<file path="config.mk">
export PLATFORM = asap7
export DESIGN_NAME = postbox_spi_master_flat
export DESIGN_NICKNAME = d
export VERILOG_FILES = /design/src/rtl/postbox_spi_master_if.sv /design/src/rtl/postbox_spi_master.sv /design/src/flat_wrapper.sv
export SDC_FILE = /design/constraint.sdc
export NUM_CORES = 1
export LEC_CHECK = 0
export ABC_AREA = 1
export BUFFER_PORTS_ARGS = -buffer_cell BUFx2_ASAP7_75t_R
export CAP_MARGIN = 20
export CORE_MARGIN = 1
export CORE_UTILIZATION = 35
export CORNER = TC
export DETAILED_ROUTE_END_ITERATION = 16
export PLACE_DENSITY_LB_ADDON = 0.25
export SYNTH_ARGS = -nofsm -noshare
export SYNTH_HDL_FRONTEND = slang
export SYNTH_SLANG_ARGS = --single-unit
</file>
<file path="constraint.sdc">
# times in ps, capacitances in fF
create_clock -name fpga_clock_48mhz -period 340 [get_ports fpga_clock_48mhz]
set_input_delay 68 -clock fpga_clock_48mhz [delete_from_list [all_inputs] [get_ports fpga_clock_48mhz]]
set_output_delay 68 -clock fpga_clock_48mhz [all_outputs]
set_load 0.5 [all_outputs]
</file>
<file path="src/rtl/postbox_spi_master_if.sv">
// Host-side byte handshake of postbox_spi_master.
// master: the local host; slave: the SPI framing engine.
interface postbox_spi_master_if;
    logic [7:0] tx_data;
    logic       tx_valid;
    logic       tx_done;
    logic       rx_ready;
    logic [7:0] rx_data;
    logic       rx_valid;
    logic       busy;

    modport master (
        output tx_data,
        output tx_valid,
        output rx_ready,
        input  tx_done,
        input  rx_data,
        input  rx_valid,
        input  busy
    );

    modport slave (
        input  tx_data,
        input  tx_valid,
        input  rx_ready,
        output tx_done,
        output rx_data,
        output rx_valid,
        output busy
    );
endinterface

</file>
<file path="src/rtl/postbox_spi_master.sv">
// SPI mode-0 master for the post_box 16-bit framed link.
// Each frame swaps handshake flags and optionally one byte each way.
module postbox_spi_master #(
    parameter int HALF_PERIOD   = 8,
    parameter int CS_SETUP      = 8,
    parameter int CS_GAP        = 8,
    parameter int POLL_INTERVAL = 4800
) (
    input  logic fpga_clock_48mhz,
    input  logic reset,
    output logic spi_cs,
    output logic spi_sck,
    output logic spi_mosi,
    input  logic spi_miso,
    postbox_spi_master_if.slave host
);

    localparam int MAX_A = (HALF_PERIOD > CS_SETUP) ? HALF_PERIOD : CS_SETUP;
    localparam int MAX_T = (MAX_A > CS_GAP) ? MAX_A : CS_GAP;
    localparam int CW    = (MAX_T > 1) ? $clog2(MAX_T) : 1;
    localparam int PW    = (POLL_INTERVAL > 1) ? $clog2(POLL_INTERVAL) : 1;

    typedef enum logic [2:0] {
        IDLE,
        SETUP,
        HIGH,
        LOW,
        HOLD,
        GAP
    } state_t;

    state_t      state;
    state_t      state_next;
    logic [CW-1:0] cnt;
    logic [CW-1:0] cnt_next;
    logic [3:0]  edge_cnt;
    logic [3:0]  edge_next;
    logic [PW-1:0] poll_cnt;
    logic [PW-1:0] poll_next;
    logic [15:0] frame;
    logic [15:0] frame_next;
    logic        has_byte;
    logic        has_byte_next;
    logic        has_space;
    logic        has_space_next;
    logic [7:0]  shifter;
    logic [7:0]  shifter_next;
    logic        cs;
    logic        cs_next;
    logic        sck;
    logic        sck_next;
    logic        mosi;
    logic        mosi_next;
    logic        tx_done;
    logic        tx_done_next;
    logic        rx_valid;
    logic        rx_valid_next;
    logic [7:0]  rx_data;
    logic [7:0]  rx_data_next;
    logic        sample;
    logic        poll_due;
    logic        miso_meta;
    logic        miso_s;

    assign poll_due = (POLL_INTERVAL != 0)
                   && (poll_cnt == PW'(POLL_INTERVAL - 1));

    // Two-flop synchroniser for the asynchronous MISO pin.
    always_ff @(posedge fpga_clock_48mhz) begin
        if (reset) begin
            miso_meta <= 1'b0;
            miso_s    <= 1'b0;
        end else begin
            miso_meta <= spi_miso;
            miso_s    <= miso_meta;
        end
    end

    // Frame sequencer: phase timing, MOSI bit selection and outcome.
    always_comb begin
        state_next     = state;
        cnt_next       = cnt + 1'b1;
        edge_next      = edge_cnt;
        poll_next      = poll_cnt;
        frame_next     = frame;
        has_byte_next  = has_byte;
        has_space_next = has_space;
        shifter_next   = shifter;
        cs_next        = cs;
        sck_next       = sck;
        mosi_next      = mosi;
        tx_done_next   = 1'b0;
        rx_valid_next  = 1'b0;
        rx_data_next   = rx_data;
        sample         = 1'b0;

        unique case (state)
            IDLE: begin
                cnt_next = '0;
                if (host.tx_valid || poll_due) begin
                    state_next = SETUP;
                    poll_next  = '0;
                    edge_next  = 4'd0;
                    cs_next    = 1'b0;
                    mosi_next  = host.tx_valid;
                    frame_next = {host.tx_valid, host.rx_ready, 6'b000000,
                                  host.tx_valid ? host.tx_data : 8'h00};
                end else if (POLL_INTERVAL != 0) begin
                    poll_next = poll_cnt + 1'b1;
                end
            end
            SETUP: begin
                if (cnt == CW'(CS_SETUP - 1)) begin
                    state_next = HIGH;
                    cnt_next   = '0;
                    sck_next   = 1'b1;
                    sample     = 1'b1;
                end
            end
            HIGH: begin
                if (cnt == CW'(HALF_PERIOD - 1)) begin
                    cnt_next = '0;
                    sck_next = 1'b0;
                    if (edge_cnt == 4'd15) begin
                        state_next = HOLD;
                        mosi_next  = 1'b0;
                    end else begin
                        state_next = LOW;
                        mosi_next  = frame[4'd14 - edge_cnt];
                    end
                end
            end
            LOW: begin
                if (cnt == CW'(HALF_PERIOD - 1)) begin
                    state_next = HIGH;
                    cnt_next   = '0;
                    sck_next   = 1'b1;
                    edge_next  = edge_cnt + 1'b1;
                    sample     = 1'b1;
                end
            end
            HOLD: begin
                if (cnt == CW'(HALF_PERIOD - 1)) begin
                    state_next   = GAP;
                    cnt_next     = '0;
                    cs_next      = 1'b1;
                    edge_next    = 4'd0;
                    tx_done_next = frame[15] & has_space;
                    if (frame[14] && has_byte) begin
                        rx_valid_next = 1'b1;
                        rx_data_next  = shifter;
                    end
                end
            end
            GAP: begin
                if (cnt == CW'(CS_GAP - 1)) begin
                    state_next = IDLE;
                    cnt_next   = '0;
                    poll_next  = '0;
                end
            end
            default: begin
                state_next = IDLE;
            end
        endcase

        if (sample) begin
            unique case (1'b1)
                (edge_next == 4'd0): has_byte_next  = miso_s;
                (edge_next == 4'd1): has_space_next = miso_s;
                edge_next[3]:        shifter_next   = {shifter[6:0], miso_s};
                default: ;
            endcase
        end
    end

    // State and output registers; reset forces the pins idle at once.
    always_ff @(posedge fpga_clock_48mhz) begin
        if (reset) begin
            state     <= IDLE;
            cnt       <= '0;
            edge_cnt  <= 4'd0;
            poll_cnt  <= '0;
            frame     <= 16'h0000;
            has_byte  <= 1'b0;
            has_space <= 1'b0;
            shifter   <= 8'h00;
            cs        <= 1'b1;
            sck       <= 1'b0;
            mosi      <= 1'b0;
            tx_done   <= 1'b0;
            rx_valid  <= 1'b0;
            rx_data   <= 8'h00;
        end else begin
            state     <= state_next;
            cnt       <= cnt_next;
            edge_cnt  <= edge_next;
            poll_cnt  <= poll_next;
            frame     <= frame_next;
            has_byte  <= has_byte_next;
            has_space <= has_space_next;
            shifter   <= shifter_next;
            cs        <= cs_next;
            sck       <= sck_next;
            mosi      <= mosi_next;
            tx_done   <= tx_done_next;
            rx_valid  <= rx_valid_next;
            rx_data   <= rx_data_next;
        end
    end

    assign spi_cs        = cs;
    assign spi_sck       = sck;
    assign spi_mosi      = mosi;
    assign host.tx_done  = tx_done;
    assign host.rx_valid = rx_valid;
    assign host.rx_data  = rx_data;
    assign host.busy     = (state != IDLE);

endmodule
</file>
<file path="src/flat_wrapper.sv">
// flat-port wrapper written by rule: the top's interface ports become plain ports
module postbox_spi_master_flat 
#(
    parameter int HALF_PERIOD   = 8,
    parameter int CS_SETUP      = 8,
    parameter int CS_GAP        = 8,
    parameter int POLL_INTERVAL = 4800
)
  (fpga_clock_48mhz, reset, spi_cs, spi_sck, spi_mosi, spi_miso, host_tx_data, host_tx_valid, host_rx_ready, host_tx_done, host_rx_data, host_rx_valid, host_busy);
  postbox_spi_master_if host_i ();
  input  logic fpga_clock_48mhz;
  input  logic reset;
  output logic spi_cs;
  output logic spi_sck;
  output logic spi_mosi;
  input  logic spi_miso;
  input wire logic [$bits(host_i.tx_data)-1:0] host_tx_data;
  input wire logic [$bits(host_i.tx_valid)-1:0] host_tx_valid;
  input wire logic [$bits(host_i.rx_ready)-1:0] host_rx_ready;
  output wire logic [$bits(host_i.tx_done)-1:0] host_tx_done;
  output wire logic [$bits(host_i.rx_data)-1:0] host_rx_data;
  output wire logic [$bits(host_i.rx_valid)-1:0] host_rx_valid;
  output wire logic [$bits(host_i.busy)-1:0] host_busy;
  assign host_i.tx_data = host_tx_data;
  assign host_i.tx_valid = host_tx_valid;
  assign host_i.rx_ready = host_rx_ready;
  assign host_tx_done = host_i.tx_done;
  assign host_rx_data = host_i.rx_data;
  assign host_rx_valid = host_i.rx_valid;
  assign host_busy = host_i.busy;
  postbox_spi_master #(.HALF_PERIOD(HALF_PERIOD), .CS_SETUP(CS_SETUP), .CS_GAP(CS_GAP), .POLL_INTERVAL(POLL_INTERVAL)) u_core (.fpga_clock_48mhz(fpga_clock_48mhz), .reset(reset), .spi_cs(spi_cs), .spi_sck(spi_sck), .spi_mosi(spi_mosi), .spi_miso(spi_miso), .host(host_i));
endmodule
</file>
<file path="asap7_excerpts/config.mk">
# Some lines of asap7/config.mk
# A value set with ?= is a default, which the design's own settings replace.
export DONT_USE_CELLS          = *x1p*_ASAP7* *xp*_ASAP7*
export DONT_USE_CELLS          += SDF* ICG*
export PLACE_DENSITY ?= 0.60
export MIN_ROUTING_LAYER       ?= M2
export MIN_CLK_ROUTING_LAYER   ?= M4
export MAX_ROUTING_LAYER       ?= M7
</file>
<file path="asap7_excerpts/tech.lef">
# Some lines of asap7/lef/asap7_tech_1x_201209.lef
LAYER M1
  TYPE ROUTING ;
  DIRECTION VERTICAL ;
  PITCH 0.036 ;
  WIDTH 0.018 ;
END M1
LAYER M2
  TYPE ROUTING ;
  DIRECTION HORIZONTAL ;
  WIDTH 0.018 ;
  PITCH 0.045 0.036 ;
END M2
LAYER M3
  TYPE ROUTING ;
  DIRECTION VERTICAL ;
  PITCH 0.036 ;
  WIDTH 0.018 ;
END M3
LAYER M4
  TYPE ROUTING ;
  DIRECTION HORIZONTAL ;
  PITCH 0.048 ;
  WIDTH 0.024 ;
END M4
LAYER M5
  TYPE ROUTING ;
  DIRECTION VERTICAL ;
  PITCH 0.048 ;
  WIDTH 0.024 ;
END M5
LAYER M6
  TYPE ROUTING ;
  DIRECTION HORIZONTAL ;
  PITCH 0.064 ;
  WIDTH 0.032 ;
END M6
LAYER M7
  TYPE ROUTING ;
  DIRECTION VERTICAL ;
  PITCH 0.064 ;
  WIDTH 0.032 ;
  TYPE ROUTING ;
  DIRECTION VERTICAL ;
END M7
# Some lines of asap7/lef/asap7sc7p5t_28_R_1x_220121a.lef
SITE asap7sc7p5t
  CLASS CORE ;
  SIZE 0.054 BY 0.270 ;
END asap7sc7p5t
</file>
<file path="asap7_excerpts/setRC.tcl">
# Some lines of asap7/setRC.tcl
# kohm/um and fF/um, for estimates until the routed wires are extracted.
set_layer_rc -layer M2 -resistance 4.62311E-02 -capacitance 1.84542E-01
set_layer_rc -layer M3 -resistance 3.63251E-02 -capacitance 1.53955E-01
set_layer_rc -layer M4 -resistance 2.03083E-02 -capacitance 1.89434E-01
set_layer_rc -layer M5 -resistance 1.93005E-02 -capacitance 1.71593E-01
set_layer_rc -layer M6 -resistance 1.18619E-02 -capacitance 1.76146E-01
set_layer_rc -layer M7 -resistance 1.25311E-02 -capacitance 1.47030E-01
set_wire_rc -signal -resistance 3.23151E-02 -capacitance 1.73323E-01
set_wire_rc -clock -resistance 5.13971E-02 -capacitance 1.44549E-01
</file>
<file path="asap7_excerpts/cells.lib">
/* Excerpt of the cell library that the flow read, with its values unchanged. Cells: for some kinds
   of gate, the type with the most total area after synthesis of the first run. It also covers part
   of the worst setup path after layout of the first run. Delay tables are given for some arcs of
   that path. All files have the units and conditions of the first. Everything else is left out. */
/* asap7/lib/NLDM/asap7sc7p5t_INVBUF_RVT_TT_nldm_220122.lib.gz */
library (asap7sc7p5t_INVBUF_RVT_TT_nldm_211120) {
  delay_model : table_lookup;
  capacitive_load_unit (1,ff);
  leakage_power_unit : "1pW";
  time_unit : "1ps";
  voltage_unit : "1V";
  nom_temperature : 25;
  nom_voltage : 0.7;
  operating_conditions (PVT_0P7V_25C) {
    process : 1;
    temperature : 25;
    voltage : 0.7;
  }
  lu_table_template (delay_template_7x7_x1) {
    variable_1 : input_net_transition;
    variable_2 : total_output_net_capacitance;
  }
  cell (INVx1_ASAP7_75t_R) {
    area : 0.04374;
    leakage_power () {
      value : 51.1588;
    }
    pin (Y) {
      direction : output;
      function : "!A";
      max_capacitance : 46.08;
    }
    pin (A) {
      direction : input;
      capacitance : 0.619928;
    }
  }
  cell (INVx5_ASAP7_75t_R) {
    area : 0.10206;
    pin (Y) {
      direction : output;
      function : "!A";
      max_capacitance : 184.32;
      timing () {
        related_pin : "A";
        timing_sense : negative_unate;
        timing_type : combinational;
        cell_rise (delay_template_7x7_x1) {
          index_1 ("5, 10, 20, 40, 80, 160, 320");
          index_2 ("2.88, 5.76, 11.52, 23.04, 46.08, 92.16, 184.32");
          values ( \
            "6.07699, 8.45419, 13.1242, 22.3235, 40.7127, 77.4912, 151.029", \
            "7.86283, 10.3003, 14.9342, 24.1647, 42.5164, 79.2894, 152.796", \
            "10.396, 13.6322, 18.6898, 27.8159, 46.337, 83.1016, 156.507", \
            "13.8627, 18.4145, 25.2708, 35.5422, 53.9914, 90.9095, 164.131", \
            "18.6264, 24.9926, 34.5325, 48.3537, 69.0768, 105.724, 178.865", \
            "25.1195, 33.8131, 47.0481, 66.3447, 94.802, 136.269, 209.942", \
            "34.117, 45.9041, 64.0148, 91.1463, 129.657, 187.087, 271.032" \
          );
        }
      }
    }
    pin (A) {
      direction : input;
      capacitance : 2.90749;
    }
  }
}
/* asap7/lib/NLDM/asap7sc7p5t_SEQ_RVT_TT_nldm_220123.lib */
library (asap7sc7p5t_SEQ_RVT_TT_nldm_220123) {
  lu_table_template (delay_template_7x7) {
    variable_1 : input_net_transition;
    variable_2 : total_output_net_capacitance;
  }
  cell (DFFHQNx1_ASAP7_75t_R) {
    area : 0.2916;
    leakage_power () {
      value : 229.737;
    }
    pin (QN) {
      direction : output;
      function : "IQN";
      max_capacitance : 46.08;
      timing () {
        related_pin : "CLK";
        timing_sense : non_unate;
        timing_type : rising_edge;
        cell_fall (delay_template_7x7) {
          index_1 ("5, 10, 20, 40, 80, 160, 320");
          index_2 ("0.72, 1.44, 2.88, 5.76, 11.52, 23.04, 46.08");
          values ( \
            "45.3965, 50.6291, 58.9449, 71.3712, 92.0028, 130.155, 205.035", \
            "47.1353, 52.3665, 60.6831, 73.1098, 93.7363, 131.906, 206.78", \
            "50.4067, 55.6394, 63.9543, 76.3841, 97.0178, 135.181, 210.049", \
            "56.0443, 61.2689, 69.5821, 82.014, 102.663, 140.816, 215.688", \
            "63.7522, 69.0054, 77.3232, 89.7627, 110.403, 148.556, 223.446", \
            "74.2208, 79.4393, 87.7537, 100.194, 120.85, 159.017, 233.905", \
            "88.24, 93.4425, 101.744, 114.199, 134.848, 173.039, 247.907" \
          );
        }
      }
    }
    pin (CLK) {
      direction : input;
      capacitance : 0.474736;
    }
    pin (D) {
      direction : input;
      capacitance : 0.558822;
    }
    ff (IQN,IQNN) {
      clocked_on : "CLK";
      next_state : "!D";
    }
  }
}
/* asap7/lib/NLDM/asap7sc7p5t_SIMPLE_RVT_TT_nldm_211120.lib.gz */
library (asap7sc7p5t_SIMPLE_RVT_TT_nldm_211120) {
  cell (NAND2x1_ASAP7_75t_R) {
    area : 0.08748;
    leakage_power () {
      value : 91.2355;
    }
    pin (Y) {
      direction : output;
      function : "(!A) + (!B)";
      max_capacitance : 46.08;
    }
    pin (A) {
      direction : input;
      capacitance : 0.990183;
    }
    pin (B) {
      direction : input;
      capacitance : 0.990331;
    }
  }
  cell (NOR2x1_ASAP7_75t_R) {
    area : 0.08748;
    leakage_power () {
      value : 82.0628;
    }
    pin (Y) {
      direction : output;
      function : "(!A * !B)";
      max_capacitance : 46.08;
    }
    pin (A) {
      direction : input;
      capacitance : 1.00136;
    }
    pin (B) {
      direction : input;
      capacitance : 1.01718;
    }
  }
}
</file>
### After elaboration in Yosys (flattened, before gate mapping)

Index checks and enable logic that the tools add are counted.

* add/subtract/negate cells: 4
* multipliers: 0
* div/mod/pow operators: 0
* order comparisons: 1
* eq/ne operators: 14
* shift operators: 0
* mux-type cells: 31
* bitwise operators: 3
* reductions and logical operators: 22

Operators by type and width (count)
* 13-bit 2-to-1 mux: 2
* 13-bit case mux with 2 select lines: 1
* 3-bit 2-to-1 mux: 7
* 3-bit case mux with 5 select lines: 1
* 13-bit by 1-bit adder with 13-bit output (second input constant): 1
* 13-bit == test (second input constant): 1
* 4-bit 2-to-1 mux: 3
* 4-bit case mux with 3 select lines: 1
* 3-bit AND reduction: 4
* 1-bit 2-to-1 mux: 10
* 2-bit by 1-bit inequality test with 1-bit output (second input constant): 5
* 2-bit AND reduction: 5
* 3-bit == test (second input constant): 3
* 8-bit 2-to-1 mux: 1
* 2-bit nonzero test: 4
* 3-bit by 2-bit == test with 1-bit output (second input constant): 2
* 1-bit case mux with 2 select lines: 3
* 3-bit case mux with 2 select lines: 1
* 4-bit by 5-bit < comparator with 1-bit output (second input constant): 1
* 5-bit AND reduction: 1
* 5-bit OR reduction: 1
* 4-bit by 1-bit adder with 4-bit output (second input constant): 1
* 1-bit binary-select mux with 4-bit select: 1
* 4-bit by 1-bit == test with 1-bit output (second input constant): 1
* 13 further kinds: 14

* register bits after elaboration: 58
* latch bits: 0
* memory bits (writable): 0
* memory bits (read-only): 0
* output and inout bits: 14
* logic and storage cells: 91
* memories kept: 0

### Logic depth before layout (Yosys ltp)

Gate-level depths: netlist of the first run.

* depth in word-level cells: 6
* mapped depth: 11
* gate-level depth less buffers: 11

### Least setup slack after synthesis of the first run

OpenSTA, ideal clock, no wires.

* path kind: register -> register
* start point: register u_core.state[1]
* end point: register u_core.shifter[5]
* library setup time: 17.5 ps
* arrival time: 293.8 ps
* path slack: 28.8 ps
* stages on the path, launching flop included: 11
* period minus slack after synthesis: 311.2 ps
* cells stage by stage: DFFHQNx1 -> NAND2x2 -> NOR2x2 -> INVx2 -> OR3x1 -> OAI21x1 -> AOI21x1 -> NOR2x2 -> BUFx12f -> AOI21x1 -> OA21x2

* word-level cells in the longest chain between the ends: 4
* elaborated cells on any way between the ends: 8

RTL lines
* from (decl): line postbox_spi_master.sv:32 `state_t state;`
* from (signal assigned): line postbox_spi_master.sv:195 `state <= state_next;`
* 3-bit by 1-bit == test with 1-bit output / 3-bit by 2-bit == test with 1-bit output (equally long branches): line postbox_spi_master.sv:97 `unique case (state)`
* 2-bit OR reduction (no source line)
* 1-bit 2-to-1 mux
* 2-bit AND reduction (no source line) *
* to (signal assigned): line postbox_spi_master.sv:202 `shifter <= shifter_next;`
* to (decl): line postbox_spi_master.sv:46 `logic [7:0] shifter;`

Every way passes the cells marked *; elsewhere a longest branch is shown, timed or not.
A chain may end at the register's enable or synchronous reset.

### Worst setup path after layout of the first run

Ends and elaborated chain as after synthesis.

### Use of the excerpt's cells after synthesis of the first run

Cells by type
* DFFHQNx1: count 58, area 16.913 sq um
* NAND2x1: count 33, area 2.887 sq um
* INVx1: count 65, area 2.843 sq um
* NOR2x1: count 28, area 2.449 sq um
* INVx5: count 1, area 0.102 sq um
* other types (27): count 150, area 17.000 sq um
* all cells: count 335, area 42.195 sq um

### Slew, load and delay along the final worst setup path of the first run

With extracted wires. A load is pins plus wire; the timer also models wire resistance, so a delay can differ from the table's value at that load.

* path kind: register -> register
* clock arrival at the launching flip-flop: 59.8 ps

Arcs
* DFFHQNx1: arc CLK -> QN, transitions rise -> fall, input wire delay 0.0 ps, input transition 18.5 ps, fanout 5, load 5.60 fF, arc delay 74.8 ps, arrival at the output 134.6 ps
* NAND2x2: arc B -> Y, transitions fall -> rise, input wire delay 0.7 ps, input transition 54.0 ps, fanout 5, load 7.25 fF, arc delay 36.8 ps, arrival at the output 172.0 ps
* NOR2x2: arc B -> Y, transitions rise -> fall, input wire delay 1.2 ps, input transition 46.2 ps, fanout 5, load 5.69 fF, arc delay 27.4 ps, arrival at the output 200.6 ps
* INVx5: arc A -> Y, transitions fall -> rise, input wire delay 0.4 ps, input transition 30.5 ps, fanout 8, load 7.04 fF, arc delay 17.0 ps, arrival at the output 217.9 ps
* OAI21x1: arc A1 -> Y, transitions rise -> fall, input wire delay 0.7 ps, input transition 21.4 ps, fanout 4, load 4.60 fF, arc delay 22.5 ps, arrival at the output 241.2 ps
* AOI21x1: arc A2 -> Y, transitions fall -> rise, input wire delay 0.4 ps, input transition 36.7 ps, fanout 4, load 5.36 fF, arc delay 36.6 ps, arrival at the output 278.2 ps
* NOR2x2: arc B -> Y, transitions rise -> fall, input wire delay 0.6 ps, input transition 56.1 ps, fanout 16, load 16.74 fF, arc delay 49.0 ps, arrival at the output 327.7 ps
* AOI21x1: arc A2 -> Y, transitions fall -> rise, input wire delay 3.3 ps, input transition 71.6 ps, fanout 1, load 0.68 fF, arc delay 21.4 ps, arrival at the output 352.4 ps
* OA21x2: arc B -> Y, transitions rise -> rise, input wire delay 0.1 ps, input transition 25.2 ps, fanout 1, load 0.59 fF, arc delay 24.1 ps, arrival at the output 376.6 ps

* arrival time: 376.6 ps
* data required time: 389.5 ps
* path slack: 12.8 ps

==> qor.log, run 1 <==
qor: flow_run.maxCapViolCount 0
qor: setup_path.critical_path.endpoint_type register
qor: synthesis.post-synth-top-count-cell INVx1_ASAP7_75t_R
qor: setup_path.path_class reg2reg
qor: sta.finalSetupViolCount 0
qor: power.vdd.ir_drop.worst 0.00395 V
qor: setup_path.critical-path-top-delay-family simple AND/OR/NAND/NOR gates
qor: place.port-buffer-count 26
qor: setup_path.timing.critical_path.buf_inv 1
qor: run_status.status finished, final reports clean
qor: sta.achievable-frequency 3060 MHz
qor: synthesis.netlist_top_cells_count INVx1_ASAP7_75t_R (65), DFFHQNx1_ASAP7_75t_R (58), NAND2x1_ASAP7_75t_R (33)
qor: synthesis.synth.yosys.seq_area_share 40.1%
qor: grt.largest_net_degree_at_the_start_of_global_routing 21
qor: synthesis.synth_largest_type_area_fraction 40.1%
qor: setup_path.crit_start u_core.state[1]$_SDFFE_PP0P_
qor: clocking.clock_sink_count 58
qor: routing.routedLengthm2 290 µm
qor: clocking.post_cts_resized 0
qor: synthesis.syn_area_per_cell 0.126 µm²
qor: hold_path.whs_path_depth 2
qor: setup_path.timing.reg2reg.worst_path_depth 8
qor: synthesis.synth_nets 348
qor: synthesis.post_synth_inst_count 335
qor: synthesis.synth.ff_latch_count 58
qor: synthesis.ys.warnings.count 1
qor: power.power.density_cell_area 12,900 nW/µm²
qor: setup_path.rr_endpoint u_core.shifter[5]$_SDFFE_PP0P_
qor: setup_path.worst-path-max-fanout 16
qor: synthesis.post_synth_num_cell_types 32
qor: sta.finalMaxSlewViolations 0
qor: sta.timing_worst_slew_pin_value 84.3 ps
qor: finish.antennaDiodeCount 0
qor: setup_path.reg2reg_setup_slack 13 ps
qor: setup_path.worst_ep_arrival 377 ps
qor: floorplanning.die_area 168 µm²
qor: finish.design.final.nets 382
qor: floorplanning.die_y 13.0 µm
qor: routing.remaining_drc_errors 0
qor: setup_path.slowest_delay 75 ps
qor: floorplanning.ios 27
qor: grt.grt_first_pass_wirelength 1150 µm
qor: grt.groute.usage.overall 5.35%
qor: routing.route.vias.total 2,692
qor: synthesis.ys_async_sr_fraction 0%
qor: clocking.cts.repair_timing.setup_buffer_count 0
qor: power.total_leakage_power 41.2 nW
qor: synthesis.synth.largest_area_cell DFFHQNx1_ASAP7_75t_R
qor: clocking.clock_tree.htree_level_count 3
qor: routing.routedWlPerCell 1.53 µm
qor: routing.ant_nets 0
qor: routing.drt_first_iter_violations 33
qor: sta.timing.max_slew.rel_slack 73.7%
qor: grt.gr-total-overflow 0
qor: sta.setup_repair_after_global_routing_missed_its_margin no
qor: routing.detailed_route_vias_per_instance 5.93
qor: synthesis.post_synthesis_cell_area 42.2 µm²
qor: floorplanning.placement_rows 40
qor: sta.timing.clock.skew 4.21 ps
qor: hold_path.worst_hold_startpoint spi_miso
qor: routing.m4_wl_post_dr 35 µm
qor: clocking.clkLatencyLatePin 61 ps
qor: floorplanning.initial_standard_cell_utilization_of_the_core 35.8%
qor: place.hpwl 521 µm
qor: finish.synthToLayoutAreaGrowth 13.5%
qor: clocking.root_buffer BUFx4_ASAP7_75t_R
qor: synthesis.synth-main-ff-cell DFFHQNx1_ASAP7_75t_R
qor: sta.finalHoldWorstSlack 24.5 ps
qor: setup_path.timing.critical_path.from_type register
qor: hold_path.worst_min_path_class in2reg
qor: place.gp_congestion 0.538
qor: clocking.clkSlewWorstSetupHoldPaths 21 ps
qor: setup_path.cp_cell_sequence NAND2x2 > NOR2x2 > INVx5 > OAI21x1 > AOI21x1 > NOR2x2 > AOI21x1 > OA21x2
qor: place.dpl-instance-area 46.0 µm²
qor: hold_path.worst_hold_path.endpoint u_core.miso_meta$_SDFF_PP0_
qor: clocking.tritoncts_clock_tree done
qor: routing.drt-pass1-iter-count 4
qor: sta.fin_tns_setup 0 ps
qor: setup_path.critical-path-slowest-cell DFFHQNx1_ASAP7_75t_R
qor: routing.totalWireLength 695 µm
qor: clocking.ctsHoldBuffers 0
qor: routing.m3_wirelength 343 µm
qor: sta.hold_viol_final 0
qor: setup_path.critical_path.reg2reg.startpoint u_core.state[1]$_SDFFE_PP0P_
qor: clocking.numCtsBuffers 9
qor: floorplanning.fp.dieW 13.0 µm
qor: synthesis.synth_area_leaders DFFHQNx1_ASAP7_75t_R (40%), NAND2x1_ASAP7_75t_R (6.8%), INVx1_ASAP7_75t_R (6.7%)
qor: clocking.max-clock-path-buffers 2
qor: grt.vias_in_the_first_global_route 2,626
qor: finish.postLayoutCellArea 47.9 µm²
qor: floorplanning.fp.coreArea 118 µm²
qor: sta.layout_min_cycle_time 327 ps
qor: setup_path.timing.critical_path.required 389 ps
qor: finish.drive_gt1_share 26.7%
qor: sta.period_utilization 96.2%
-- worst max path at each step --
stage	end	slack, ps	depth (start not counted)
2_1_floorplan	u_core.shifter[5]$_SDFFE_PP0P_	29	10
3_3_place_gp	u_core.shifter[5]$_SDFFE_PP0P_	18	8
3_5_place_dp	u_core.shifter[5]$_SDFFE_PP0P_	11	8
4_1_cts	u_core.shifter[5]$_SDFFE_PP0P_	13	8
5_1_grt	u_core.shifter[5]$_SDFFE_PP0P_	0.5	9
6_report	u_core.shifter[5]$_SDFFE_PP0P_	13	8
-- registers in the layout (all words and copies together), names as in the netlist, 3 cells and up --
name                 count
u_core.shifter           8
u_core.cnt               3
u_core.edge_cnt          4
u_core.state             3
u_core.poll_cnt         13
u_core.frame            10
u_core.host.rx_data      8
-- kinds of logic (layout without fill, tap and decap cells) --
group / count (synthesis) / count (layout) / share of synthesized area, %
buffers and inverters: 81 / 120 / 10.1
flip-flops: 58 / 58 / 40.1
XOR/XNOR: 4 / 4 / 1.52
AO/OA/AOI/OAI: 76 / 76 / 21.7
AND/OR/NAND/NOR: 116 / 116 / 26.6
-- report_power, final --
group	internal, W	switching, W
clock	0.0000979	0.0000714
combinational	0.0000747	0.000115
sequential	0.000239	0.0000184
-- cell usage in the layout (no fill, tap or decap), types with 3 or more instances in the layout --
cell / count
NOR2x2_ASAP7_75t_R: 4
INVx2_ASAP7_75t_R: 5
AND3x1_ASAP7_75t_R: 17
AO21x1_ASAP7_75t_R: 12
XOR2x2_ASAP7_75t_R: 4
OR3x1_ASAP7_75t_R: 6
AOI21x1_ASAP7_75t_R: 14
AND2x2_ASAP7_75t_R: 14
NOR2x1_ASAP7_75t_R: 28
INVx1_ASAP7_75t_R: 65
NAND3x1_ASAP7_75t_R: 6
BUFx2_ASAP7_75t_R: 29
DFFHQNx1_ASAP7_75t_R: 58
NAND2x1_ASAP7_75t_R: 33
OA211x2_ASAP7_75t_R: 11
OAI21x1_ASAP7_75t_R: 7
BUFx3_ASAP7_75t_R: 7
OA21x2_ASAP7_75t_R: 8
AO32x1_ASAP7_75t_R: 10
BUFx4_ASAP7_75t_R: 9
BUFx10_ASAP7_75t_R: 3
AOI211x1_ASAP7_75t_R: 9
-- per-layer routing --
metal | track usage [%] | vias to the layer above | part of all wire (%)
M1 | - | 1154 | -
M2 | 11.2 | 1432 | 42
M3 | 10.7 | 76 | 49
M4 | 2.11 | 30 | 5.0
M5 | 2.27 | 0 | 3.6
M6 | 0 | 0 | 0
M7 | 0 | - | 0
-- stage by stage --
stage	instances	power (W)	setup WS, ps	utilization, %
2_1_floorplan	335	0.000426	28.8	-
3_5_place_dp	438	0.000456	10.9	39.1
4_1_cts	454	0.000620	13.2	40.6
6_report	454	0.000616	12.8	40.6
5_1_grt	454	0.000639	0.476	40.6
3_3_place_gp	438	0.000455	17.9	39.1
-- area by class of cell --
cell class	count	area [µm²]
sequential	58	16.9
fill	602	69.9
clock buffer	16	1.87
inverter	71	3.24
multi-input combinational	196	21.0
tap	80	2.33
timing repair buffer	33	2.51
Power figures use the tool's default switching activity.
==> run 2: changes to the inputs <==
CORE_UTILIZATION = 50   (was 35)
==> run 2 against run 1 <==
Effect of this change:
- clock skew rose by 1.9 ps
- wire length fell by 3.2%
- global-route usage increased by 1.8 points
- die area down 26%
- via count increased by 1.7%
- sequential share of layout area up 0.15 points
- first-iteration DRC count up 42%
- largest cell class unchanged
- highest routed layer unchanged
==> qor.log, run 2 (same netlist as run 1, synthesis figures left out) <==
qor: routing.totalWireLength 673 µm [-3.2%]
qor: clocking.tritoncts_clock_tree done
qor: routing.detailed_route_vias_per_instance 6.19 [+4.5%]
qor: flow_run.maxCapViolCount 0 [unchanged]
qor: setup_path.path_class reg2reg
qor: floorplanning.fp.coreArea 81.3 µm² [-31%]
qor: clocking.clkSlewWorstSetupHoldPaths 31 ps [+11 ps]
qor: finish.synthToLayoutAreaGrowth 13.0%
qor: sta.hold_viol_final 0 [unchanged]
qor: routing.drt_first_iter_violations 47 [+42%]
qor: sta.timing.clock.skew 6.07 ps [+1.86 ps]
qor: routing.m4_wl_post_dr 36 µm [+2.9%]
qor: grt.groute.usage.overall 7.11% [+1.8 points]
qor: floorplanning.initial_standard_cell_utilization_of_the_core 51.9% [+16 points]
qor: finish.largest_register u_core.poll_cnt
qor: finish.postLayoutCellArea 47.7 µm² [-0.43%]
qor: finish.design.final.nets 384 [+0.52%]
qor: sta.timing_worst_slew_pin_value 74.5 ps [-9.81 ps]
qor: routing.route.vias.total 2,738 [+1.7%]
qor: setup_path.worst_ep_arrival 374 ps [-3 ps]
qor: finish.post-route-util 58.6% [+18 points]
qor: clocking.clkLatencyLatePin 63 ps [+2 ps]
qor: hold_path.worst_min_path_class in2reg
qor: routing.m3_wirelength 334 µm [-2.6%]
qor: floorplanning.die_area 125 µm² [-26%]
qor: finish.largest_registers u_core.poll_cnt (13), u_core.frame (10)
qor: power.total_leakage_power 41.8 nW [+1.4%]
qor: sta.period_utilization 93.8% [-2.4 points]
qor: setup_path.worst-path-max-fanout 11 [-5]
qor: sta.finalHoldWorstSlack 20.6 ps [-3.87 ps]
qor: place.gp_congestion 0.528 [-1.9%]
qor: routing.remaining_drc_errors 0 [unchanged]
qor: place.port-buffer-count 26 [unchanged]
qor: sta.achievable-frequency 3130 MHz [+2.5%]
qor: floorplanning.placement_rows 33 [-18%]
qor: clocking.clock_sink_count 58 [unchanged]
qor: finish.largest_register_ffs 13 [unchanged]
qor: setup_path.timing.critical_path.from_type register
qor: floorplanning.ios 27 [unchanged]
qor: setup_path.critical_path.endpoint_type register
qor: power.totalPowerFinal 0.000612 W [-0.57%]
qor: routing.ant_nets 0 [unchanged]
qor: finish.most_common_cell_after_layout_fill_and_taps_aside INVx1_ASAP7_75t_R
qor: power.power.density_cell_area 12,800 nW/µm² [-0.14%]
qor: routing.routedLengthm2 270 µm [-6.9%]
qor: grt.largest_net_degree_at_the_start_of_global_routing 20 [-4.8%]
qor: floorplanning.fp.dieW 11.2 µm [-14%]
qor: routing.drt-pass1-iter-count 4 [unchanged]
qor: sta.timing.max_slew.rel_slack 76.7% [+3.1 points]
qor: clocking.root_buffer BUFx2_ASAP7_75t_R
qor: grt.vias_in_the_first_global_route 2,651 [+0.95%]
qor: setup_path.timing.critical_path.required 395 ps [+5 ps]
qor: clocking.max-clock-path-buffers 2 [unchanged]
qor: clocking.numCtsBuffers 9 [unchanged]
qor: routing.routedWlPerCell 1.52 µm [-0.54%]
qor: sta.finalSetupViolCount 0 [unchanged]
qor: grt.grt_first_pass_wirelength 1130 µm [-2.0%]
qor: floorplanning.die_y 11.2 µm [-14%]
qor: sta.fin_tns_setup 0 ps [unchanged]
qor: sta.finalMaxSlewViolations 0 [unchanged]
qor: grt.gr-total-overflow 0 [unchanged]
qor: finish.antennaDiodeCount 0 [unchanged]
qor: place.dpl-instance-area 45.6 µm² [-0.89%]
qor: clocking.clock_tree.htree_level_count 3 [unchanged]
qor: sta.layout_min_cycle_time 319 ps [-8.10 ps]
qor: run_status.status finished, final reports clean
qor: finish.drive_gt1_share 27.1% [+0.39 points]
qor: finish.layout.cells.most_common_list INVx1_ASAP7_75t_R (65), DFFHQNx1_ASAP7_75t_R (58), BUFx2_ASAP7_75t_R (36)
qor: power.vdd.ir_drop.worst 0.00305 V [-23%]
qor: sta.setup_repair_after_global_routing_missed_its_margin no
qor: place.hpwl 506 µm [-2.8%]
==> run 2: cell count changes in the layout (fill, tap and decap cells not counted) <==
cell | before | now
BUFx4_ASAP7_75t_R | 9 | 0
BUFx2_ASAP7_75t_R | 29 | 36
INVx3_ASAP7_75t_R | 0 | 2
BUFx10_ASAP7_75t_R | 3 | 2
BUFx24_ASAP7_75t_R | 0 | 1
BUFx3_ASAP7_75t_R | 7 | 8
BUFx6f_ASAP7_75t_R | 0 | 1
==> run 2: final timing paths <==
| path | startpoint | end | slack (ps) | depth (start not counted) |
|---|---|---|---|---|
| setup / recovery | u_core.state[1]$_SDFFE_PP0P_ | u_core.shifter[5]$_SDFFE_PP0P_ | 21 | 9 |
| hold / removal | spi_miso | u_core.miso_meta$_SDFF_PP0_ | 21 | 2 |
| setup reg to reg | u_core.state[1]$_SDFFE_PP0P_ | u_core.shifter[5]$_SDFFE_PP0P_ | 21 | 9 |
| hold reg to reg | u_core.miso_meta$_SDFF_PP0_ | u_core.miso_s$_SDFF_PP0_ | 47 | 1 |
==> run 2: report_power, final <==
part | switching [W] | internal (W) | total, W
sequential | 0.0000186 | 0.000238 | 0.000256
clock | 0.0000767 | 0.0000904 | 0.000167
combinational | 0.000114 | 0.0000748 | 0.000189
total | 0.000209 | 0.000403 | 0.000612
==> run 2: final cells by class <==
class | count | area (µm²)
clock inverter | 2 | 0.146
inverter | 71 | 3.24
sequential | 58 | 16.9
timing repair buffer | 35 | 2.74
multi-input combinational | 196 | 21.0
tap | 66 | 1.92
fill | 434 | 33.6
clock buffer | 14 | 1.69
==> run 2: metrics by stage <==
stage | worst slack (ps) | std cells
2_1_floorplan | 28.8 | 335
3_3_place_gp | 20.2 | 424
3_5_place_dp | 11.1 | 424
4_1_cts | 13.7 | 440
5_1_grt | 9.17 | 442
6_report | 20.9 | 442
==> run 2: repair_timing <==
item	CTS	global route
setup buffers	0	2
resized for setup	0	0
hold buffers	0	0
setup endpoints to repair	0	3
==> run 2: routing by layer <==
layer	part of all wire, %	global-route usage [%]	vias to the layer above
M7	0	0	-
M6	0	0	0
M5	4.6	3.30	0
M4	5.3	2.34	30
M3	50	14.4	89
M2	40	14.6	1461
M1	-	-	1158
==> run 2: worst max-delay path, cell delays in order (launching register included) <==
cell                  delay (ps)
DFFHQNx1_ASAP7_75t_R          78
NAND2x2_ASAP7_75t_R           37
NOR2x2_ASAP7_75t_R            27
INVx5_ASAP7_75t_R             17
OAI21x1_ASAP7_75t_R           23
AOI21x1_ASAP7_75t_R           37
NOR2x2_ASAP7_75t_R            23
BUFx6f_ASAP7_75t_R            27
AOI21x1_ASAP7_75t_R           14
OA21x2_ASAP7_75t_R            24
